The PDK used here is IHP SG13G2 with a modified .lib file: the timing, capacitance and power values were changed, while the .lef, .gds and wire RC files are unchanged. All results below are for the modified .lib, and differ from what the original PDK gives.

[src/rtl/ahb_lite_master_if.sv]
// ahb_lite_master_if
// Single-port AHB-Lite initiator. A valid/ready command stream is turned into
// AHB-Lite SINGLE transfers using a two-stage pipeline: the address-phase
// (AP) register drives HADDR/HTRANS/HWRITE/HSIZE, and the data-phase (DP)
// register drives HWDATA and tracks the transfer whose response is pending.
// Exactly one in-order response pulse is produced per accepted command.

module ahb_lite_master_if #(
  parameter int          AHB_ADDR_WIDTH = 32,
  parameter int          AHB_DATA_WIDTH = 32,
  parameter logic [3:0]  HPROT_VAL      = 4'b0011
) (
  input  logic                      clk,
  input  logic                      rst,
  // command side
  input  logic                      cmd_valid,
  output logic                      cmd_ready,
  input  logic                      cmd_write,
  input  logic [AHB_ADDR_WIDTH-1:0] cmd_addr,
  input  logic [2:0]                cmd_size,
  input  logic [AHB_DATA_WIDTH-1:0] cmd_wdata,
  // response side
  output logic                      rsp_valid,
  output logic [AHB_DATA_WIDTH-1:0] rsp_rdata,
  output logic                      rsp_err,
  output logic                      busy,
  // AHB-Lite master side
  output logic [AHB_ADDR_WIDTH-1:0] haddr,
  output logic [1:0]                htrans,
  output logic                      hwrite,
  output logic [2:0]                hsize,
  output logic [2:0]                hburst,
  output logic [3:0]                hprot,
  output logic                      hmastlock,
  output logic [AHB_DATA_WIDTH-1:0] hwdata,
  input  logic [AHB_DATA_WIDTH-1:0] hrdata,
  input  logic                      hready,
  input  logic                      hresp
);

  localparam logic [1:0] HTRANS_IDLE   = 2'b00;
  localparam logic [1:0] HTRANS_NONSEQ = 2'b10;
  localparam logic [2:0] HSIZE_WORD    = 3'b010;

  // Force the low 'sz' address bits to zero so every transfer is size-aligned.
  function automatic logic [AHB_ADDR_WIDTH-1:0] align_addr(
    input logic [AHB_ADDR_WIDTH-1:0] a,
    input logic [2:0]                sz
  );
    logic [AHB_ADDR_WIDTH-1:0] r;
    r = a;
    for (int i = 0; i < 7; i++) begin
      if (i < AHB_ADDR_WIDTH) begin
        r[i] = (i < int'(sz)) ? 1'b0 : a[i];
      end else begin
        r = r;
      end
    end
    return r;
  endfunction

  // Read data is returned only for reads; writes report all-zero data.
  function automatic logic [AHB_DATA_WIDTH-1:0] select_rdata(
    input logic                      was_write,
    input logic [AHB_DATA_WIDTH-1:0] rd
  );
    return was_write ? {AHB_DATA_WIDTH{1'b0}} : rd;
  endfunction

  // address-phase stage
  logic                      ap_vld_r;
  logic [AHB_ADDR_WIDTH-1:0] ap_addr_r;
  logic                      ap_write_r;
  logic [2:0]                ap_size_r;
  logic [AHB_DATA_WIDTH-1:0] ap_wdata_r;

  // data-phase stage
  logic                      dp_vld_r;
  logic                      dp_write_r;
  logic [AHB_DATA_WIDTH-1:0] dp_wdata_r;

  // response registers
  logic                      rsp_valid_r;
  logic [AHB_DATA_WIDTH-1:0] rsp_rdata_r;
  logic                      rsp_err_r;

  logic                      accept_s;
  logic                      complete_s;

  // The AP slot can take a command when empty, or when its current occupant
  // is moving into the data phase on this edge.
  assign cmd_ready  = ~ap_vld_r | hready;
  assign accept_s   = cmd_valid & cmd_ready;
  assign complete_s = dp_vld_r & hready;

  // Address-phase register: load on accept, drain into DP when HREADY is high,
  // otherwise hold so HADDR/HWRITE/HSIZE stay stable through wait states.
  always_ff @(posedge clk) begin
    if (rst) begin
      ap_vld_r   <= 1'b0;
      ap_addr_r  <= {AHB_ADDR_WIDTH{1'b0}};
      ap_write_r <= 1'b0;
      ap_size_r  <= HSIZE_WORD;
      ap_wdata_r <= {AHB_DATA_WIDTH{1'b0}};
    end else if (accept_s) begin
      ap_vld_r   <= 1'b1;
      ap_addr_r  <= align_addr(cmd_addr, cmd_size);
      ap_write_r <= cmd_write;
      ap_size_r  <= cmd_size;
      ap_wdata_r <= cmd_wdata;
    end else if (hready) begin
      ap_vld_r   <= 1'b0;
    end else begin
      ap_vld_r   <= ap_vld_r;
    end
  end

  // Data-phase register: takes the AP contents when the address phase
  // completes; HWDATA keeps its last value once the data phase is over.
  always_ff @(posedge clk) begin
    if (rst) begin
      dp_vld_r   <= 1'b0;
      dp_write_r <= 1'b0;
      dp_wdata_r <= {AHB_DATA_WIDTH{1'b0}};
    end else if (hready && ap_vld_r) begin
      dp_vld_r   <= 1'b1;
      dp_write_r <= ap_write_r;
      dp_wdata_r <= ap_wdata_r;
    end else if (hready) begin
      dp_vld_r   <= 1'b0;
    end else begin
      dp_vld_r   <= dp_vld_r;
    end
  end

  // Response register: one-cycle pulse after each completed data phase,
  // capturing HRESP and (for reads) HRDATA; data/error hold otherwise.
  always_ff @(posedge clk) begin
    if (rst) begin
      rsp_valid_r <= 1'b0;
      rsp_rdata_r <= {AHB_DATA_WIDTH{1'b0}};
      rsp_err_r   <= 1'b0;
    end else if (complete_s) begin
      rsp_valid_r <= 1'b1;
      rsp_rdata_r <= select_rdata(dp_write_r, hrdata);
      rsp_err_r   <= hresp;
    end else begin
      rsp_valid_r <= 1'b0;
    end
  end

  // bus outputs come straight from the stage registers
  assign haddr     = ap_addr_r;
  assign htrans    = ap_vld_r ? HTRANS_NONSEQ : HTRANS_IDLE;
  assign hwrite    = ap_write_r;
  assign hsize     = ap_size_r;
  assign hburst    = 3'b000;
  assign hprot     = HPROT_VAL;
  assign hmastlock = 1'b0;
  assign hwdata    = dp_wdata_r;

  assign rsp_valid = rsp_valid_r;
  assign rsp_rdata = rsp_rdata_r;
  assign rsp_err   = rsp_err_r;
  assign busy      = ap_vld_r | dp_vld_r;

endmodule

[config.mk]
export PLATFORM = ihp-sg13g2
export DESIGN_NAME = ahb_lite_master_if
export DESIGN_NICKNAME = d
export VERILOG_FILES = /design/src/rtl/ahb_lite_master_if.sv
export SDC_FILE = /design/constraint.sdc
export NUM_CORES = 1
export LEC_CHECK = 0
export BUFFER_PORTS_ARGS = -buffer_cell sg13g2_buf_1
export CELL_PAD_IN_SITES_DETAIL_PLACEMENT = 1
export CELL_PAD_IN_SITES_GLOBAL_PLACEMENT = 1
export CORE_MARGIN = 18
export CORE_UTILIZATION = 35
export DETAILED_ROUTE_END_ITERATION = 7
export LIB_FILES = /design/modified/sg13g2_stdcell_typ_1p20V_25C.lib
export PLACE_DENSITY_LB_ADDON = 0.1
export SETUP_SLACK_MARGIN = 0.15
export SLEW_MARGIN = 20
export SYNTH_ARGS = -nofsm -noshare
export SYNTH_HDL_FRONTEND = slang
export SYNTH_SLANG_ARGS = --single-unit
[constraint.sdc]
create_clock -name clk -period 1.1 [get_ports clk]
set_input_delay 0.055 -clock clk [delete_from_list [all_inputs] [get_ports clk]]
set_output_delay 0.055 -clock clk [all_outputs]
set_load 0.01 [all_outputs]
[ihp-sg13g2_excerpts/config.mk]
# Excerpt of ihp-sg13g2/config.mk
# The design's config.mk overrides what is set with ?=.
export DONT_USE_CELLS += \
sg13g2_lgcp_1 \
sg13g2_sighold \
sg13g2_slgcp_1 \
sg13g2_dfrbp_2
export CORE_MARGIN ?= 17.5
export PLACE_DENSITY ?= 0.65
export MIN_ROUTING_LAYER    ?= Metal2
export MAX_ROUTING_LAYER    ?= Metal5
[ihp-sg13g2_excerpts/tech.lef]
# Excerpt of ihp-sg13g2/lef/sg13g2_tech.lef
LAYER Metal2
  TYPE ROUTING ;
  DIRECTION VERTICAL ;
  PITCH 0.48 ;
  WIDTH 0.20 ;
END Metal2
LAYER Metal3
  TYPE ROUTING ;
  DIRECTION HORIZONTAL ;
  PITCH 0.42 ;
  WIDTH 0.20 ;
END Metal3
LAYER Metal4
  TYPE ROUTING ;
  DIRECTION VERTICAL ;
  PITCH 0.48 ;
  WIDTH 0.20 ;
END Metal4
LAYER Metal5
  TYPE ROUTING ;
  DIRECTION HORIZONTAL ;
  PITCH 0.42 ;
  WIDTH 0.20 ;
END Metal5
# Excerpt of ihp-sg13g2/lef/sg13g2_stdcell.lef
SITE CoreSite
  CLASS CORE ;
  SIZE 0.48 BY 3.78 ;
END CoreSite
[ihp-sg13g2_excerpts/setRC.tcl]
# Excerpt of ihp-sg13g2/setRC.tcl
# kohm/um and pF/um, for estimates until the routed wires are extracted.
set_layer_rc -layer Metal2 -resistance 2.53519E-03 -capacitance 1.69121E-04
set_layer_rc -layer Metal3 -resistance 1.54329E-03 -capacitance 1.82832E-04
set_layer_rc -layer Metal4 -resistance 6.31424E-04 -capacitance 1.66454E-04
set_layer_rc -layer Metal5 -resistance 6.84051E-04 -capacitance 8.57431E-05
set_wire_rc -signal -resistance 2.07259E-03 -capacitance 1.73072E-04
set_wire_rc -clock -resistance 2.48603E-03 -capacitance 1.44812E-04
[ihp-sg13g2_excerpts/modified/cells.lib]
/* Modified .lib (not the original IHP SG13G2 values) */
/* An excerpt, not the whole library; the values are the modified ones that the flow read. It holds,
   for a selection of cell families, the type with the most total area after synthesis of the first
   run. Some cells of the worst setup path after synthesis of the first run are included. Delay
   tables are given for some arcs of that path, cut to the rows and columns near its slews and
   loads. Further tables are examples, with their first few index points only. Everything else is
   left out. */
/* /design/modified/sg13g2_stdcell_typ_1p20V_25C.lib (modified) */
library (sg13g2_stdcell_typ_1p20V_25C) {
  delay_model : table_lookup;
  capacitive_load_unit (1,pf);
  leakage_power_unit : "1pW";
  time_unit : "1ns";
  voltage_unit : "1V";
  nom_voltage : 1.2;
  power_lut_template (POWER_7x7ds1) {
    variable_1 : input_transition_time;
    variable_2 : total_output_net_capacitance;
  }
  lu_table_template (TIMING_DELAY_7x7ds1) {
    variable_1 : input_net_transition;
    variable_2 : total_output_net_capacitance;
  }
  power_lut_template (passive_POWER_7x1ds1) {
    variable_1 : input_transition_time;
  }
  cell (sg13g2_a21oi_1) {
    area : 9.072;
    cell_leakage_power : 171.716;
    pin (Y) {
      direction : "output";
      function : "!((A1*A2)+B1)";
      timing () {
        related_pin : "A1";
        timing_sense : negative_unate;
        timing_type : combinational;
        cell_rise (TIMING_DELAY_7x7ds1) {
          index_1 ("0.0186, 0.0966, 0.174");
          index_2 ("0.001, 0.0234, 0.039");
          values ( \
            "0.0337753, 0.128666, 0.19349", \
            "0.0523064, 0.152037, 0.217166", \
            "0.0624504, 0.171685, 0.237643" \
          );
        }
      }
      internal_power () {
        related_pin : "B1";
        rise_power (POWER_7x7ds1) {
          index_1 ("0.0186, 0.0966, 0.174");
          index_2 ("0.001, 0.0234, 0.039");
          values ( \
            "0.00178587, 0.00214219, 0.00210932", \
            "0.00173854, 0.00194401, 0.00198226", \
            "0.00186117, 0.00188305, 0.00193043" \
          );
        }
      }
    }
    pin (A1) {
      direction : "input";
      capacitance : 0.00310434;
    }
    pin (A2) {
      direction : "input";
      capacitance : 0.00314097;
    }
    pin (B1) {
      direction : "input";
      capacitance : 0.00296464;
    }
  }
  cell (sg13g2_and2_1) {
    area : 9.072;
    cell_leakage_power : 272.468;
    pin (X) {
      direction : "output";
      function : "(A*B)";
      timing () {
        related_pin : "A";
        timing_sense : positive_unate;
        timing_type : combinational;
        cell_rise (TIMING_DELAY_7x7ds1) {
          index_1 ("0.0186, 0.0966");
          index_2 ("0.001, 0.0234, 0.039");
          values ( \
            "0.0895016, 0.182361, 0.24136", \
            "0.132958, 0.227131, 0.286027" \
          );
        }
      }
    }
    pin (A) {
      direction : "input";
      capacitance : 0.0030765;
    }
    pin (B) {
      direction : "input";
      capacitance : 0.00306871;
    }
  }
  cell (sg13g2_buf_1) {
    area : 7.2576;
    cell_leakage_power : 233.872;
    pin (X) {
      direction : "output";
      function : "A";
    }
    pin (A) {
      direction : "input";
      capacitance : 0.00237656;
    }
  }
  cell (sg13g2_buf_16) {
    area : 45.36;
    pin (X) {
      direction : "output";
      function : "A";
      timing () {
        related_pin : "A";
        timing_sense : positive_unate;
        timing_type : combinational;
        cell_fall (TIMING_DELAY_7x7ds1) {
          index_1 ("0.0186, 0.0966, 0.174");
          index_2 ("0.001, 0.3744");
          values ( \
            "0.0669103, 0.137334", \
            "0.106166, 0.177961", \
            "0.132231, 0.20619" \
          );
        }
      }
    }
    pin (A) {
      direction : "input";
      capacitance : 0.0179024;
    }
  }
  cell (sg13g2_buf_8) {
    area : 23.5872;
    pin (X) {
      direction : "output";
      function : "A";
      timing () {
        related_pin : "A";
        timing_sense : positive_unate;
        timing_type : combinational;
        cell_fall (TIMING_DELAY_7x7ds1) {
          index_1 ("0.0186, 0.0966, 0.174");
          index_2 ("0.001, 0.1872, 0.312");
          values ( \
            "0.0668232, 0.136299, 0.17416", \
            "0.10621, 0.176968, 0.214893", \
            "0.132433, 0.205485, 0.243426" \
          );
        }
      }
    }
    pin (A) {
      direction : "input";
      capacitance : 0.00899407;
    }
  }
  cell (sg13g2_dfrbpq_1) {
    area : 48.9888;
    cell_leakage_power : 541.147;
    pin (Q) {
      direction : "output";
      function : "IQ";
      timing () {
        related_pin : "CLK";
        timing_sense : non_unate;
        timing_type : rising_edge;
        cell_rise (TIMING_DELAY_7x7ds1) {
          index_1 ("0.0186, 0.0966");
          index_2 ("0.001, 0.0234");
          values ( \
            "0.154749, 0.21934", \
            "0.191944, 0.257105" \
          );
        }
      }
    }
    pin (CLK) {
      direction : "input";
      capacitance : 0.00235423;
      internal_power () {
        rise_power (passive_POWER_7x1ds1) {
          index_1 ("0.0186, 0.0966, 0.174");
          values ( \
            "0.0121515, 0.0117266, 0.0117556" \
          );
        }
      }
    }
    pin (D) {
      direction : "input";
      capacitance : 0.00120668;
    }
    pin (RESET_B) {
      direction : "input";
      capacitance : 0.00432366;
    }
    ff (IQ,IQN) {
      clear : "RESET_B'";
      clocked_on : "CLK";
      next_state : "D";
    }
  }
  cell (sg13g2_inv_1) {
    area : 5.4432;
    cell_leakage_power : 85.6844;
    pin (Y) {
      direction : "output";
      function : "!(A)";
      timing () {
        related_pin : "A";
        timing_sense : negative_unate;
        timing_type : combinational;
        cell_rise (TIMING_DELAY_7x7ds1) {
          index_1 ("0.0186, 0.0966");
          index_2 ("0.001, 0.0234");
          values ( \
            "0.0197421, 0.081501", \
            "0.0382401, 0.122284" \
          );
        }
      }
    }
    pin (A) {
      direction : "input";
      capacitance : 0.00312552;
    }
  }
  cell (sg13g2_nand2_1) {
    area : 7.2576;
    cell_leakage_power : 167.366;
    pin (Y) {
      direction : "output";
      function : "!(A*B)";
    }
    pin (A) {
      direction : "input";
      capacitance : 0.00308795;
    }
    pin (B) {
      direction : "input";
      capacitance : 0.00318659;
    }
  }
  cell (sg13g2_nand2_2) {
    area : 10.8864;
    pin (Y) {
      direction : "output";
      function : "!(A*B)";
      timing () {
        related_pin : "A";
        timing_sense : negative_unate;
        timing_type : combinational;
        cell_fall (TIMING_DELAY_7x7ds1) {
          index_1 ("0.0186, 0.0966");
          index_2 ("0.001, 0.0468, 0.078");
          values ( \
            "0.0349763, 0.161894, 0.245681", \
            "0.0613169, 0.214055, 0.298861" \
          );
        }
      }
    }
    pin (A) {
      direction : "input";
      capacitance : 0.00598303;
    }
    pin (B) {
      direction : "input";
      capacitance : 0.00611305;
    }
  }
  cell (sg13g2_nor2b_1) {
    area : 9.072;
    cell_leakage_power : 173.243;
    pin (Y) {
      direction : "output";
      function : "!(A+!B_N)";
      timing () {
        related_pin : "A";
        timing_sense : negative_unate;
        timing_type : combinational;
        cell_rise (TIMING_DELAY_7x7ds1) {
          index_1 ("0.0186, 0.0966, 0.174");
          index_2 ("0.001, 0.0234, 0.039");
          values ( \
            "0.0335559, 0.159684, 0.245343", \
            "0.0553414, 0.193192, 0.278961", \
            "0.0670855, 0.224962, 0.312084" \
          );
        }
      }
    }
    pin (A) {
      direction : "input";
      capacitance : 0.00254343;
    }
    pin (B_N) {
      direction : "input";
      capacitance : 0.00197136;
    }
  }
  cell (sg13g2_o21ai_1) {
    area : 9.072;
    cell_leakage_power : 169.698;
    pin (Y) {
      direction : "output";
      function : "!((A1+A2)*B1)";
      timing () {
        related_pin : "A2";
        timing_sense : negative_unate;
        timing_type : combinational;
        cell_rise (TIMING_DELAY_7x7ds1) {
          index_1 ("0.0186, 0.0966");
          index_2 ("0.001, 0.0234");
          values ( \
            "0.0421083, 0.155782", \
            "0.0632861, 0.181434" \
          );
        }
      }
      internal_power () {
        related_pin : "B1";
        rise_power (POWER_7x7ds1) {
          index_1 ("0.0186, 0.0966");
          index_2 ("0.001, 0.0234");
          values ( \
            "0.00217494, 0.00283448", \
            "0.00197797, 0.00253137" \
          );
        }
      }
    }
    pin (A1) {
      direction : "input";
      capacitance : 0.00293325;
    }
    pin (A2) {
      direction : "input";
      capacitance : 0.00290632;
    }
    pin (B1) {
      direction : "input";
      capacitance : 0.00279238;
    }
  }
  cell (sg13g2_or3_1) {
    area : 12.7008;
    cell_leakage_power : 196.296;
    pin (X) {
      direction : "output";
      function : "(A+B+C)";
      timing () {
        related_pin : "C";
        timing_sense : positive_unate;
        timing_type : combinational;
        cell_fall (TIMING_DELAY_7x7ds1) {
          index_1 ("0.0186, 0.0966");
          index_2 ("0.001, 0.0234, 0.039");
          values ( \
            "0.139674, 0.232326, 0.279952", \
            "0.175218, 0.268678, 0.315928" \
          );
        }
      }
    }
    pin (A) {
      direction : "input";
      capacitance : 0.00254235;
    }
    pin (B) {
      direction : "input";
      capacitance : 0.00247708;
    }
    pin (C) {
      direction : "input";
      capacitance : 0.00235502;
    }
  }
  cell (sg13g2_tiehi) {
    area : 7.2576;
    cell_leakage_power : 114.39;
    pin (L_HI) {
      direction : "output";
      function : "1";
    }
  }
}
# results with the modified .lib
==> Word level (Yosys, flattened, before mapping) <==
Cells that the tools add are included.
Widths: inputs -> output; s select.
{ "totals": {"reg_bits": 137, "out_inout_bits": 114, "elab_cells": 39} }
{ "op_classes": {"magnitude_cmp": 7, "mux": 13, "n_bitwise": 5, "reduce_logical": 3} }
{ "op_table": {"columns": ["op", "count"], "rows": [
  ["$mux 32", 1],
  ["$mux 1", 11],
  ["$lt 3x3->1 const A", 3],
  ["$lt 1x3->1 const A", 2],
  ["$lt 2x3->1 const A", 2],
  ["$reduce_bool 2->1", 2],
  ["$and 1x1->1", 2],
  ["$mux 2", 1],
  ["$or 1x1->1", 2],
  ["$logic_and 1x1->1", 1],
  ["$not 1->1", 1]
]} }

==> Logic depth before layout (Yosys ltp) <==
Gate-level depths: netlist of the first run.
{ "logic_depth": {"ltp_word": 4, "mapped_depth": 7} }

==> Worst setup path before layout of the first run <==
Ideal clock, no wire load.
{ "synth_timing": {"kind": "reg2reg", "from": "reg dp_vld_r", "to": "reg rsp_rdata_r[10], in the netlist rsp_rdata[10]", "setup_time_ns": 0.120, "arrival_ns": 0.717, "required_ns": 0.980, "setup_slack_ns": 0.263, "path_stages_with_launch": 6, "synth_period_minus_slack_ns": 0.837, "path_cell_list": "dfrbpq_1 > nand2_2 > or3_1 > buf_8 > buf_16 > o21ai_1"} }
{ "synth_between": {"elab_chain_cells": 1} }
{ "synth_lines": {"columns": ["element", "line", "text"], "rows": [
  ["from (decl)", "78", "logic dp_vld_r;"],
  ["from (signal assigned)", "132", "dp_vld_r <= dp_vld_r;"],
  ["$and 1x1->1", "94", "assign complete_s = dp_vld_r & hready;"],
  ["to (signal assigned)", "141", "rsp_rdata_r <= {AHB_DATA_WIDTH{1'b0}};"],
  ["to (signal assigned)", "145", "rsp_rdata_r <= select_rdata(dp_write_r, hrdata);"],
  ["to (decl)", "84", "logic [AHB_DATA_WIDTH-1:0] rsp_rdata_r;"]
]} }
Every way passes these cells.
A chain may end at the register's enable or synchronous reset.

==> Worst setup path after layout of the first run <==
{ "layout_timing": {"from": "reg ap_vld_r", "to": "out cmd_ready"} }
{ "layout_between": {"elab_chain_cells": 2} }
{ "layout_lines": {"columns": ["element", "line", "text"], "rows": [
  ["from (decl)", "71", "logic ap_vld_r;"],
  ["from (signal assigned)", "114", "ap_vld_r <= ap_vld_r;"],
  ["$not 1->1", "92", "assign cmd_ready = ~ap_vld_r | hready;"],
  ["$or 1x1->1", "92", null],
  ["to (decl)", "17", "output logic cmd_ready,"]
]} }
Every way passes these cells.

==> Use of the excerpt's cells after synthesis of the first run <==
{ "synth_cells_by_type": {"columns": ["lib_cell", "count", "area_um2"], "rows": [
  ["dfrbpq_1", 137, 6711.5],
  ["a21oi_1", 103, 934.4],
  ["o21ai_1", 101, 916.3],
  ["nand2_1", 102, 740.3],
  ["buf_1", 37, 268.5],
  ["buf_16", 4, 181.4],
  ["inv_1", 33, 179.6],
  ["buf_8", 7, 165.1],
  ["nor2b_1", 2, 18.1],
  ["or3_1", 1, 12.7],
  ["nand2_2", 1, 10.9],
  ["and2_1", 1, 9.1],
  ["tiehi", 1, 7.3],
  ["types not in the excerpt (13)", 101, 996.1],
  ["total", 631, 11151.3]
]} }

==> Worst setup path after synthesis of the first run, arc by arc <==
Ideal clock, no wire load.
{ "synth_path_start": {"kind": "reg2reg", "launch_clock_arrival_ns": 0.0000} }
{ "synth_arcs": {"columns": ["lib_cell", "arc", "edges", "input_transition_ns", "fanout", "load_cap_pF", "arc_delay_ns", "t_out_ns"], "rows": [
  ["dfrbpq_1", "CLK -> Q", "rise -> rise", 0.0000, 5, 0.0211, 0.2038, 0.2038],
  ["nand2_2", "A -> Y", "rise -> fall", 0.0934, 3, 0.0078, 0.0828, 0.2865],
  ["or3_1", "C -> X", "fall -> fall", 0.0613, 1, 0.0088, 0.1917, 0.4783],
  ["buf_8", "A -> X", "fall -> fall", 0.0644, 5, 0.0583, 0.1116, 0.5898],
  ["buf_16", "A -> X", "fall -> fall", 0.0407, 10, 0.0274, 0.0830, 0.6729],
  ["o21ai_1", "A2 -> Y", "fall -> rise", 0.0232, 1, 0.0012, 0.0444, 0.7172]
]} }
{ "synth_path_end": {"arrival_ns": 0.7172, "required_ns": 0.9804, "setup_slack_ns": 0.2631} }

# results with the modified .lib
==> impl_metrics.env, run 1 <==
export IMPL_wl_metal2_mm=18.4
export IMPL_fill_cells=2043
export IMPL_maxCapViolCount=0
export IMPL_drv_slew=0
export IMPL_fmax_mhz=1000
export IMPL_routed_wl_metal3_mm=13.5
export IMPL_hold_viol=0
export IMPL_seqPwrFrac=0.571
export IMPL_grt_max_degree=17
export IMPL_yosysWarnings=1
export IMPL_critPathTopFamily="buffers and inverters"
export IMPL_numClockSinks=137
export IMPL_totalWireLength_mm=32.5
export IMPL_ir_drop_uv=9860
export IMPL_routed_via_count=6123
export IMPL_antenna_cells=0
export IMPL_ys_seq_elements=137
export IMPL_vias_per_cell=5.10
export IMPL_synth_area_leader_cell="dfrbpq_1"
export IMPL_ys_flop_type="dfrbpq_1"
export IMPL_violations="fanout limit"
export IMPL_worstMarginPinSlew_ns=0.201
export IMPL_power_density_mw_per_mm2=760
export IMPL_tapCellCount=0
export IMPL_ys_seq_area_frac=0.602
export IMPL_htree_levels=5
export IMPL_startpoint_type="register"
export IMPL_max_stage_delay_ns=0.19
export IMPL_clock_skew_ns=0.00882
export IMPL_finish_instance_area_mm2=0.0178
export IMPL_outcome="finished with violations"
export IMPL_crit_path_end_kind="primary output"
export IMPL_p_comb_frac=0.067
export IMPL_min_period_ns=0.997
export IMPL_seq_area_mm2=0.00672
export IMPL_grt_pass1_wl_mm=49.2
export IMPL_ios=219
export IMPL_grt_usage=0.0943
export IMPL_grt_pass1_vias=6768
export IMPL_crit_required_ns=1.04
export IMPL_synth_top_area_frac=0.602
export IMPL_cts_reportedPaths_clkPinSlew_ns=0.02
export IMPL_drt_iter0_drc=236
export IMPL_worstHoldPathType="input pin to register"
export IMPL_cts_root_buf="buf_8"
export IMPL_first_pass_iters=4
export IMPL_areaGrowthSynthToFinish_pct=59.6
export IMPL_wl_per_cell_um=27.1
export IMPL_dpl_cell_count=1015
export IMPL_tritoncts="done"
export IMPL_cts_buffers=49
export IMPL_portBuffers=209
export IMPL_syn_avg_cell_area_um2=17.7
export IMPL_coreArea_mm2=0.0310
export IMPL_hpwl_mm=23.8
export IMPL_p_leak_nw=1630
export IMPL_final_cell_mix="buf_1 (272), tiehi (139), dfrbpq_1 (135)"
export IMPL_drive_above_1_share=0.103
export IMPL_rrSetupSlack_ns=0.12
export IMPL_cpMostUsedCell="buf_8"
export IMPL_die_area_mm2=0.0460
export IMPL_dieWidth_um=214
export IMPL_fin_tns_setup_ns=0
export IMPL_post_dp_cell_area_mm2=0.0138
export IMPL_p_switching_w=0.00235
export IMPL_setup_worst_path_class="register to primary output"
export IMPL_remaining_drc_errors=0
export IMPL_setup_viol=0
export IMPL_grt_overflow=0
export IMPL_slew_headroom=0.920
export IMPL_post_route_util=0.575
export IMPL_crit_arrival_ns=0.94
export IMPL_slowest_stage="dfrbpq_2"
export IMPL_synthTopCellsByArea="dfrbpq_1 (60%), a21oi_1 (8.4%), o21ai_1 (8.2%)"
export IMPL_clockBufferDepth=3
export IMPL_routabilityCongestion=0.574
export IMPL_start_util=0.360
export IMPL_path_cells="nor2b_2 -> inv_4 -> buf_8 -> buf_8"
export IMPL_path_buf_inv=3
export IMPL_row_count=46
export IMPL_syn_inst=631
export IMPL_grt_setup_unrepaired="true"
export IMPL_fin_crit_sh=0.906
export IMPL_antenna_found_initial=0
export IMPL_synth_distinct_cells=26
export IMPL_final_common_cell="buf_1"
export IMPL_fanout_violations=1
export IMPL_fin_cells=1200
export IMPL_pwr_share_clk=0.362
export IMPL_die_y_um=214
export IMPL_metal4_length_um=541
export IMPL_ant_nets=0
export IMPL_critical_path_max_fanout=5
export IMPL_swShare=0.174
export IMPL_final_nets=1298
export IMPL_p_int_w=0.0112
export IMPL_whs_ns=0.0409
export IMPL_clk_latency_ns=0.40
export IMPL_multi_input_area_mm2=0.00336
export IMPL_synth_area_mm2=0.0112
==> cell families after synthesis <==
kind of cell           synth area share
other                           0.00130
DFF                               0.602
and+or+nand+nor                   0.134
buffers and inverters            0.0953
AOI/OAI and AO/OA                 0.167
==> final timing paths <==
kind / to / cells past startpoint / start
worst max-delay path: cmd_ready / 4 / ap_vld_r
worst min-delay path: haddr[5] / 4 / cmd_size[2]
worst max register to register: ap_wdata_r[8] / 7 / ap_vld_r
worst min register to register: haddr[26] / 2 / haddr[26]
==> power by group through the flow <==
stage	Clock (W)	Sequential (W)	Combinational, W
after floorplan	0	0.00779	0.000338
after global placement	0	0.00778	0.000606
after detailed placement	0	0.00779	0.000628
after CTS	0.00497	0.00773	0.000845
after global routing	0.00521	0.00774	0.00101
final	0.00491	0.00773	0.000903
==> cell type report <==
cell class / count / area share
multi-input cells: 388 / 0.189
inverters: 35 / 0.0111
repair buffers: 436 / 0.275
clock buffers: 58 / 0.0882
flip-flops and latches: 137 / 0.377
tie cells: 146 / 0.0595
==> flip-flops by register name (all words and copies together) (netlist names) <==
| name | flops |
|---|---|
| ap_vld_r | 1 |
| hwdata | 32 |
| hwrite | 1 |
| ap_wdata_r | 32 |
| rsp_err | 1 |
| dp_vld_r | 1 |
| dp_write_r | 1 |
| hsize | 3 |
| rsp_valid | 1 |
| haddr | 32 |
| rsp_rdata | 32 |
==> per-stage QoR <==
step           total power [W]  setup slack, ns
4_1_cts                 0.0135           0.0871
3_3_place_gp           0.00839            0.103
5_1_grt                 0.0140           0.0510
3_5_place_dp           0.00841           -0.116
6_report                0.0135            0.103
2_1_floorplan          0.00812            0.263
==> routing by layer <==
metal	vias up	GRT usage	share of wire
Metal2	2826	0.246	0.57
Metal5	-	0	0
Metal1	3224	-	-
Metal3	73	0.141	0.42
Metal4	0	0.00164	0.017
==> cells in the mapped netlist (2+ instances only) <==
cell type,number
a21oi_1,103
buf_1,37
buf_16,4
buf_2,10
buf_4,11
buf_8,7
dfrbpq_1,137
inv_1,33
nand2_1,102
nand3_1,63
nand4_1,7
nor2_1,2
nor2b_1,2
o21ai_1,101
==> worst min-delay path, stage by stage <==
cell	delay, ns
buf_1	0.13
nand2_1	0.09
nand4_1	0.08
a21oi_1	0.04
==> timing repair <==
action / 4_1_cts / 5_1_grt
pin swaps: 7 / 35
gates cloned: 0 / 0
setup buffers: 10 / 11
resized for setup: 46 / 31
endpoints found under the hold margin: 101 / 0
setup endpoints to repair: 91 / 117
hold buffers: 106 / 0
No activity file was read; power rests on OpenSTA's default activity.
==> run 2, diff against run 1 <==
--- a/config.mk
+++ b/config.mk
@@ -12,7 +12,7 @@
 export CORE_UTILIZATION = 35
 export DETAILED_ROUTE_END_ITERATION = 7
 export LIB_FILES = /design/modified/sg13g2_stdcell_typ_1p20V_25C.lib
-export PLACE_DENSITY_LB_ADDON = 0.1
+export PLACE_DENSITY = 0.81
 export SETUP_SLACK_MARGIN = 0.15
 export SLEW_MARGIN = 20
 export SYNTH_ARGS = -nofsm -noshare
# results with the modified .lib
==> impl_metrics.env, run 2 (synthesized netlist as in run 1, its figures left out) <==
export IMPL_routed_via_count=6433
export IMPL_drive_above_1_share=0.108
export IMPL_finish_instance_area_mm2=0.0178
export IMPL_ff2ff_path_depth=7
export IMPL_portBuffers=209
export IMPL_power_density_mw_per_mm2=764
export IMPL_min_path_cells=3
export IMPL_wl_per_cell_um=29.9
export IMPL_fill_cells=2045
export IMPL_crit_required_ns=1.04
export IMPL_fin_crit_sh=0.971
export IMPL_setup_worst_path_class="register to primary output"
export IMPL_tapCellCount=0
export IMPL_critical_path_max_fanout=2
export IMPL_dieWidth_um=214
export IMPL_htree_levels=5
export IMPL_grt_usage=0.0999
export IMPL_grt_pass1_wl_mm=51.4
export IMPL_swShare=0.180
export IMPL_post_dp_cell_area_mm2=0.0137
export IMPL_die_area_mm2=0.0460
export IMPL_pwr_share_clk=0.365
export IMPL_drv_slew=0
export IMPL_tritoncts="done"
export IMPL_vias_per_cell=5.39
export IMPL_grt_max_degree=17
export IMPL_clk_latency_ns=0.40
export IMPL_fanout_violations=1
export IMPL_power_w=0.0136
export IMPL_clock_skew_ns=0.00909
export IMPL_final_cell_mix="buf_1 (274), tiehi (139), dfrbpq_1 (135)"
export IMPL_final_common_cell="buf_1"
export IMPL_cts_root_buf="buf_8"
export IMPL_ant_nets=0
export IMPL_startpoint_type="register"
export IMPL_die_y_um=214
export IMPL_cts_buffers=49
export IMPL_fmax_mhz=936
export IMPL_grt_overflow=0
export IMPL_ios=219
export IMPL_ir_drop_uv=29200
export IMPL_totalWireLength_mm=35.8
export IMPL_remaining_drc_errors=0
export IMPL_slew_headroom=0.913
export IMPL_final_nets=1292
export IMPL_p_int_w=0.0112
export IMPL_worstMarginPinSlew_ns=0.219
export IMPL_hold_viol=0
export IMPL_seq_area_mm2=0.00672
export IMPL_coreArea_mm2=0.0310
export IMPL_grt_setup_unrepaired="true"
export IMPL_first_pass_iters=4
export IMPL_worstHoldPathType="input pin to register"
export IMPL_p_leak_nw=1600
export IMPL_outcome="finished with violations"
export IMPL_hpwl_mm=22.9
export IMPL_multi_input_area_mm2=0.00340
export IMPL_row_count=46
export IMPL_p_switching_w=0.00245
export IMPL_crit_path_end_kind="primary output"
export IMPL_antenna_found_initial=0
export IMPL_cts_reportedPaths_clkPinSlew_ns=0.03
export IMPL_numClockSinks=137
export IMPL_grt_pass1_vias=6702
export IMPL_routabilityCongestion=0.568
export IMPL_start_util=0.360
export IMPL_crit_arrival_ns=1.01
export IMPL_worstReg2RegStart="ap_vld_r"
export IMPL_maxCapViolCount=0
export IMPL_clockBufferDepth=3
export IMPL_seqPwrFrac=0.567
export IMPL_hold_start="cmd_size[2]"
export IMPL_drt_iter0_drc=354
export IMPL_antenna_cells=0
export IMPL_areaGrowthSynthToFinish_pct=59.9
export IMPL_violations="fanout limit"
export IMPL_p_comb_frac=0.068
export IMPL_setup_viol=0
export IMPL_worstSetupStartpoint="ap_vld_r"
export IMPL_min_period_ns=1.07
run 2: changes by cell type in the layout (fill, tap and decap cells not counted), sizes merged:
cell / change
buf: -3
dlygate4sd2: +1
dlygate4sd3: -4
run 2: layer usage:
layer	part of all wire	wire (um)	track usage	up-vias
Metal5	0	0	0	-
Metal4	0.038	1370	0.00539	0
Metal3	0.36	12900	0.133	166
Metal2	0.60	21400	0.277	3042
Metal1	-	-	-	3225
run 2: cell type report:
class,instances,area share
multi-input combinational,388,0.191
timing repair buffer,430,0.274
clock buffer,58,0.0880
inverter,35,0.0111
sequential,137,0.376
tie,146,0.0594
run 2: critical path, cell delays in order, from the launching register on:
cell      delay (ns)
dfrbpq_2        0.18
nor2b_2         0.15
inv_4           0.06
buf_16          0.08
buf_16          0.07
buf_8           0.07
run 2: final timing paths:
path                endpoint  slack, ns
hold reg to reg     haddr[5]       0.27
setup / recovery   cmd_ready       0.03
hold / removal      hsize[2]      0.006
setup reg to reg  dp_write_r       0.04
run 2: timing repair:
item,4_1_cts,5_1_grt
setup buffers,8,12
pin swaps,7,34
endpoints found under the setup margin,58,129
hold buffers,103,0
resized for setup,36,66
endpoints found under the hold margin,100,0
run 2: metrics by stage:
step,cells,hold WS [ns],TNS (ns),worst slack (ns),utilization
after floorplan,775,0.145,0,0.263,-
after global placement,1012,0.209,0,0.0848,0.443
after detailed placement,1013,0.212,0,0.0617,0.443
after CTS,1182,0.00558,0,0.0219,0.557
after global routing,1194,0.00415,-0.0901,-0.0231,0.576
final,1194,0.00575,0,0.0320,0.576
run 2: power groups by stage:
| stage | Sequential [W] | Clock (W) | Combinational (W) |
|---|---|---|---|
| 2_1_floorplan | 0.00779 | 0 | 0.000338 |
| 3_3_place_gp | 0.00777 | 0 | 0.000605 |
| 3_5_place_dp | 0.00778 | 0 | 0.000619 |
| 4_1_cts | 0.00772 | 0.00499 | 0.000825 |
| 5_1_grt | 0.00774 | 0.00529 | 0.00103 |
| 6_report | 0.00773 | 0.00497 | 0.000933 |
==> run 3, diff against run 2 <==
--- a/config.mk
+++ b/config.mk
@@ -8,6 +8,7 @@
 export BUFFER_PORTS_ARGS = -buffer_cell sg13g2_buf_1
 export CELL_PAD_IN_SITES_DETAIL_PLACEMENT = 1
 export CELL_PAD_IN_SITES_GLOBAL_PLACEMENT = 1
+export CORE_ASPECT_RATIO = 1.75
 export CORE_MARGIN = 18
 export CORE_UTILIZATION = 35
 export DETAILED_ROUTE_END_ITERATION = 7
# results with the modified .lib
==> impl_metrics.env, run 3 (synthesized netlist as in run 1, its figures left out) <==
export IMPL_grt_max_degree=17
export IMPL_swShare=0.178
export IMPL_wl_per_cell_um=29.8
export IMPL_drive_above_1_share=0.116
export IMPL_post_route_util=0.558
export IMPL_p_comb_frac=0.067
export IMPL_ios=219
export IMPL_min_period_ns=1.06
export IMPL_grt_pass1_wl_mm=53.0
export IMPL_p_int_w=0.0112
export IMPL_cts_buffers=49
export IMPL_crit_arrival_ns=1.33
export IMPL_crit_required_ns=1.37
export IMPL_first_pass_iters=4
export IMPL_fmax_mhz=947
export IMPL_r2r_end="ap_wdata_r[7]"
export IMPL_crit_path_end_kind="register"
export IMPL_numClockSinks=137
export IMPL_grt_usage=0.104
export IMPL_vias_per_cell=5.46
export IMPL_min_path_cells=3
export IMPL_portBuffers=209
export IMPL_cts_root_buf="buf_8"
export IMPL_hpwl_mm=22.4
export IMPL_clock_skew_ns=0.0102
export IMPL_cpMostUsedCell="buf_4"
export IMPL_hold_start="rst"
export IMPL_slowest_stage="dfrbpq_2"
export IMPL_whs_ns=0.0144
export IMPL_setup_worst_path_class="register to register"
export IMPL_row_count=62
export IMPL_fin_tns_setup_ns=0
export IMPL_p_switching_w=0.00241
export IMPL_outcome="finished with violations"
export IMPL_areaGrowthSynthToFinish_pct=57.7
export IMPL_worstMarginPinSlew_ns=0.220
export IMPL_routabilityCongestion=0.544
export IMPL_final_cell_mix="buf_1 (261), tiehi (139), dfrbpq_1 (135)"
export IMPL_setup_viol=0
export IMPL_seqPwrFrac=0.569
export IMPL_grt_pass1_vias=6844
export IMPL_final_nets=1283
export IMPL_die_y_um=272
export IMPL_final_common_cell="buf_1"
export IMPL_routed_via_count=6470
export IMPL_totalWireLength_mm=35.3
export IMPL_clockBufferDepth=3
export IMPL_antenna_found_initial=0
export IMPL_hold_path_endpoint="hwdata[14]"
export IMPL_ir_drop_uv=22400
export IMPL_max_stage_delay_ns=0.18
export IMPL_ant_nets=0
export IMPL_drt_iter0_drc=318
export IMPL_die_area_mm2=0.0465
export IMPL_grt_setup_unrepaired="true"
export IMPL_worstSetupStartpoint="ap_vld_r"
export IMPL_hold_viol=0
export IMPL_power_density_mw_per_mm2=772
export IMPL_violations="fanout limit"
export IMPL_antenna_cells=0
export IMPL_slew_headroom=0.912
export IMPL_ff2ff_path_depth=7
export IMPL_tapCellCount=0
export IMPL_critical_path_max_fanout=8
export IMPL_maxCapViolCount=0
export IMPL_grt_overflow=0
export IMPL_coreArea_mm2=0.0315
export IMPL_drv_slew=0
export IMPL_pwr_share_clk=0.364
export IMPL_worstHoldPathType="input pin to register"
export IMPL_fin_crit_sh=0.959
export IMPL_startpoint_type="register"
export IMPL_remaining_drc_errors=0
export IMPL_dieWidth_um=171
export IMPL_worstReg2RegStart="ap_vld_r"
export IMPL_path_cells="nor2b_2 -> inv_4 -> buf_4 -> buf_4 -> buf_8 -> nand3_1 -> a21oi_1"
export IMPL_p_leak_nw=1690
export IMPL_start_util=0.354
export IMPL_clk_latency_ns=0.40
export IMPL_htree_levels=5
export IMPL_fanout_violations=1
export IMPL_cts_reportedPaths_clkPinSlew_ns=0.03
export IMPL_tritoncts="done"
export IMPL_rrSetupSlack_ns=0.04
## run 3: worst max-delay path by stage
| stage | to | slack, ns | cells after the start |
|---|---|---|---|
| after floorplan | rsp_rdata[10] | 0.26 | 5 |
| after global placement | haddr[28] | 0.05 | 6 |
| after detailed placement | haddr[25] | -0.009 | 6 |
| after CTS | cmd_ready | 0.04 | 5 |
| after global routing | cmd_ready | 0.005 | 5 |
| final | ap_wdata_r[7] | 0.04 | 7 |
## run 3: power by group through the flow
| stage | Clock [W] | Combinational (W) | Sequential, W |
|---|---|---|---|
| finish | 0.00494 | 0.000911 | 0.00773 |
| global route | 0.00525 | 0.00101 | 0.00773 |
| CTS | 0.00499 | 0.000836 | 0.00772 |
| detailed placement | 0 | 0.000619 | 0.00778 |
| global placement | 0 | 0.000604 | 0.00777 |
| floorplan | 0 | 0.000338 | 0.00779 |
## run 3: timing repair
item,4_1_cts,5_1_grt
gates resized for setup,49,38
hold buffers,105,0
endpoints found under the hold margin,104,0
setup buffers,14,2
pin swaps,2,13
setup endpoints to repair,96,133
## run 3: critical path, delay by kind of cell (launching register included)
kind                   cells  cell delay, ns
flip-flops                 1            0.18
AO/OA/AOI/OAI              1            0.11
buffers and inverters      4            0.39
AND/OR/NAND/NOR            2            0.25
## run 3: final cells by class
| class | instances | area [um^2] |
|---|---|---|
| Clock buffer | 58 | 1570 |
| Multi-Input combinational cell | 388 | 3420 |
| Tie cell | 146 | 1060 |
| Fill cell | 2074 | 13900 |
| Sequential cell | 137 | 6720 |
| Timing Repair Buffer | 421 | 4630 |
| Inverter | 35 | 198 |
## run 3: through the flow
stage,setup slack (ns),cells,instance area [um^2],total power [W]
after floorplan,0.263,775,12200,0.00812
after global placement,0.0513,1006,13700,0.00838
after detailed placement,-0.00947,1006,13700,0.00840
after CTS,0.0391,1183,17400,0.0135
after global routing,0.00502,1185,17600,0.0140
final,0.0446,1185,17600,0.0136
## run 3: layer usage
layer | wire length, um | up-vias | track usage | share of wire
Metal1 | - | 3200 | - | -
Metal2 | 20100 | 3106 | 0.285 | 0.57
Metal3 | 13900 | 162 | 0.139 | 0.39
Metal4 | 1280 | 2 | 0.00648 | 0.036
Metal5 | 0 | - | 0 | 0
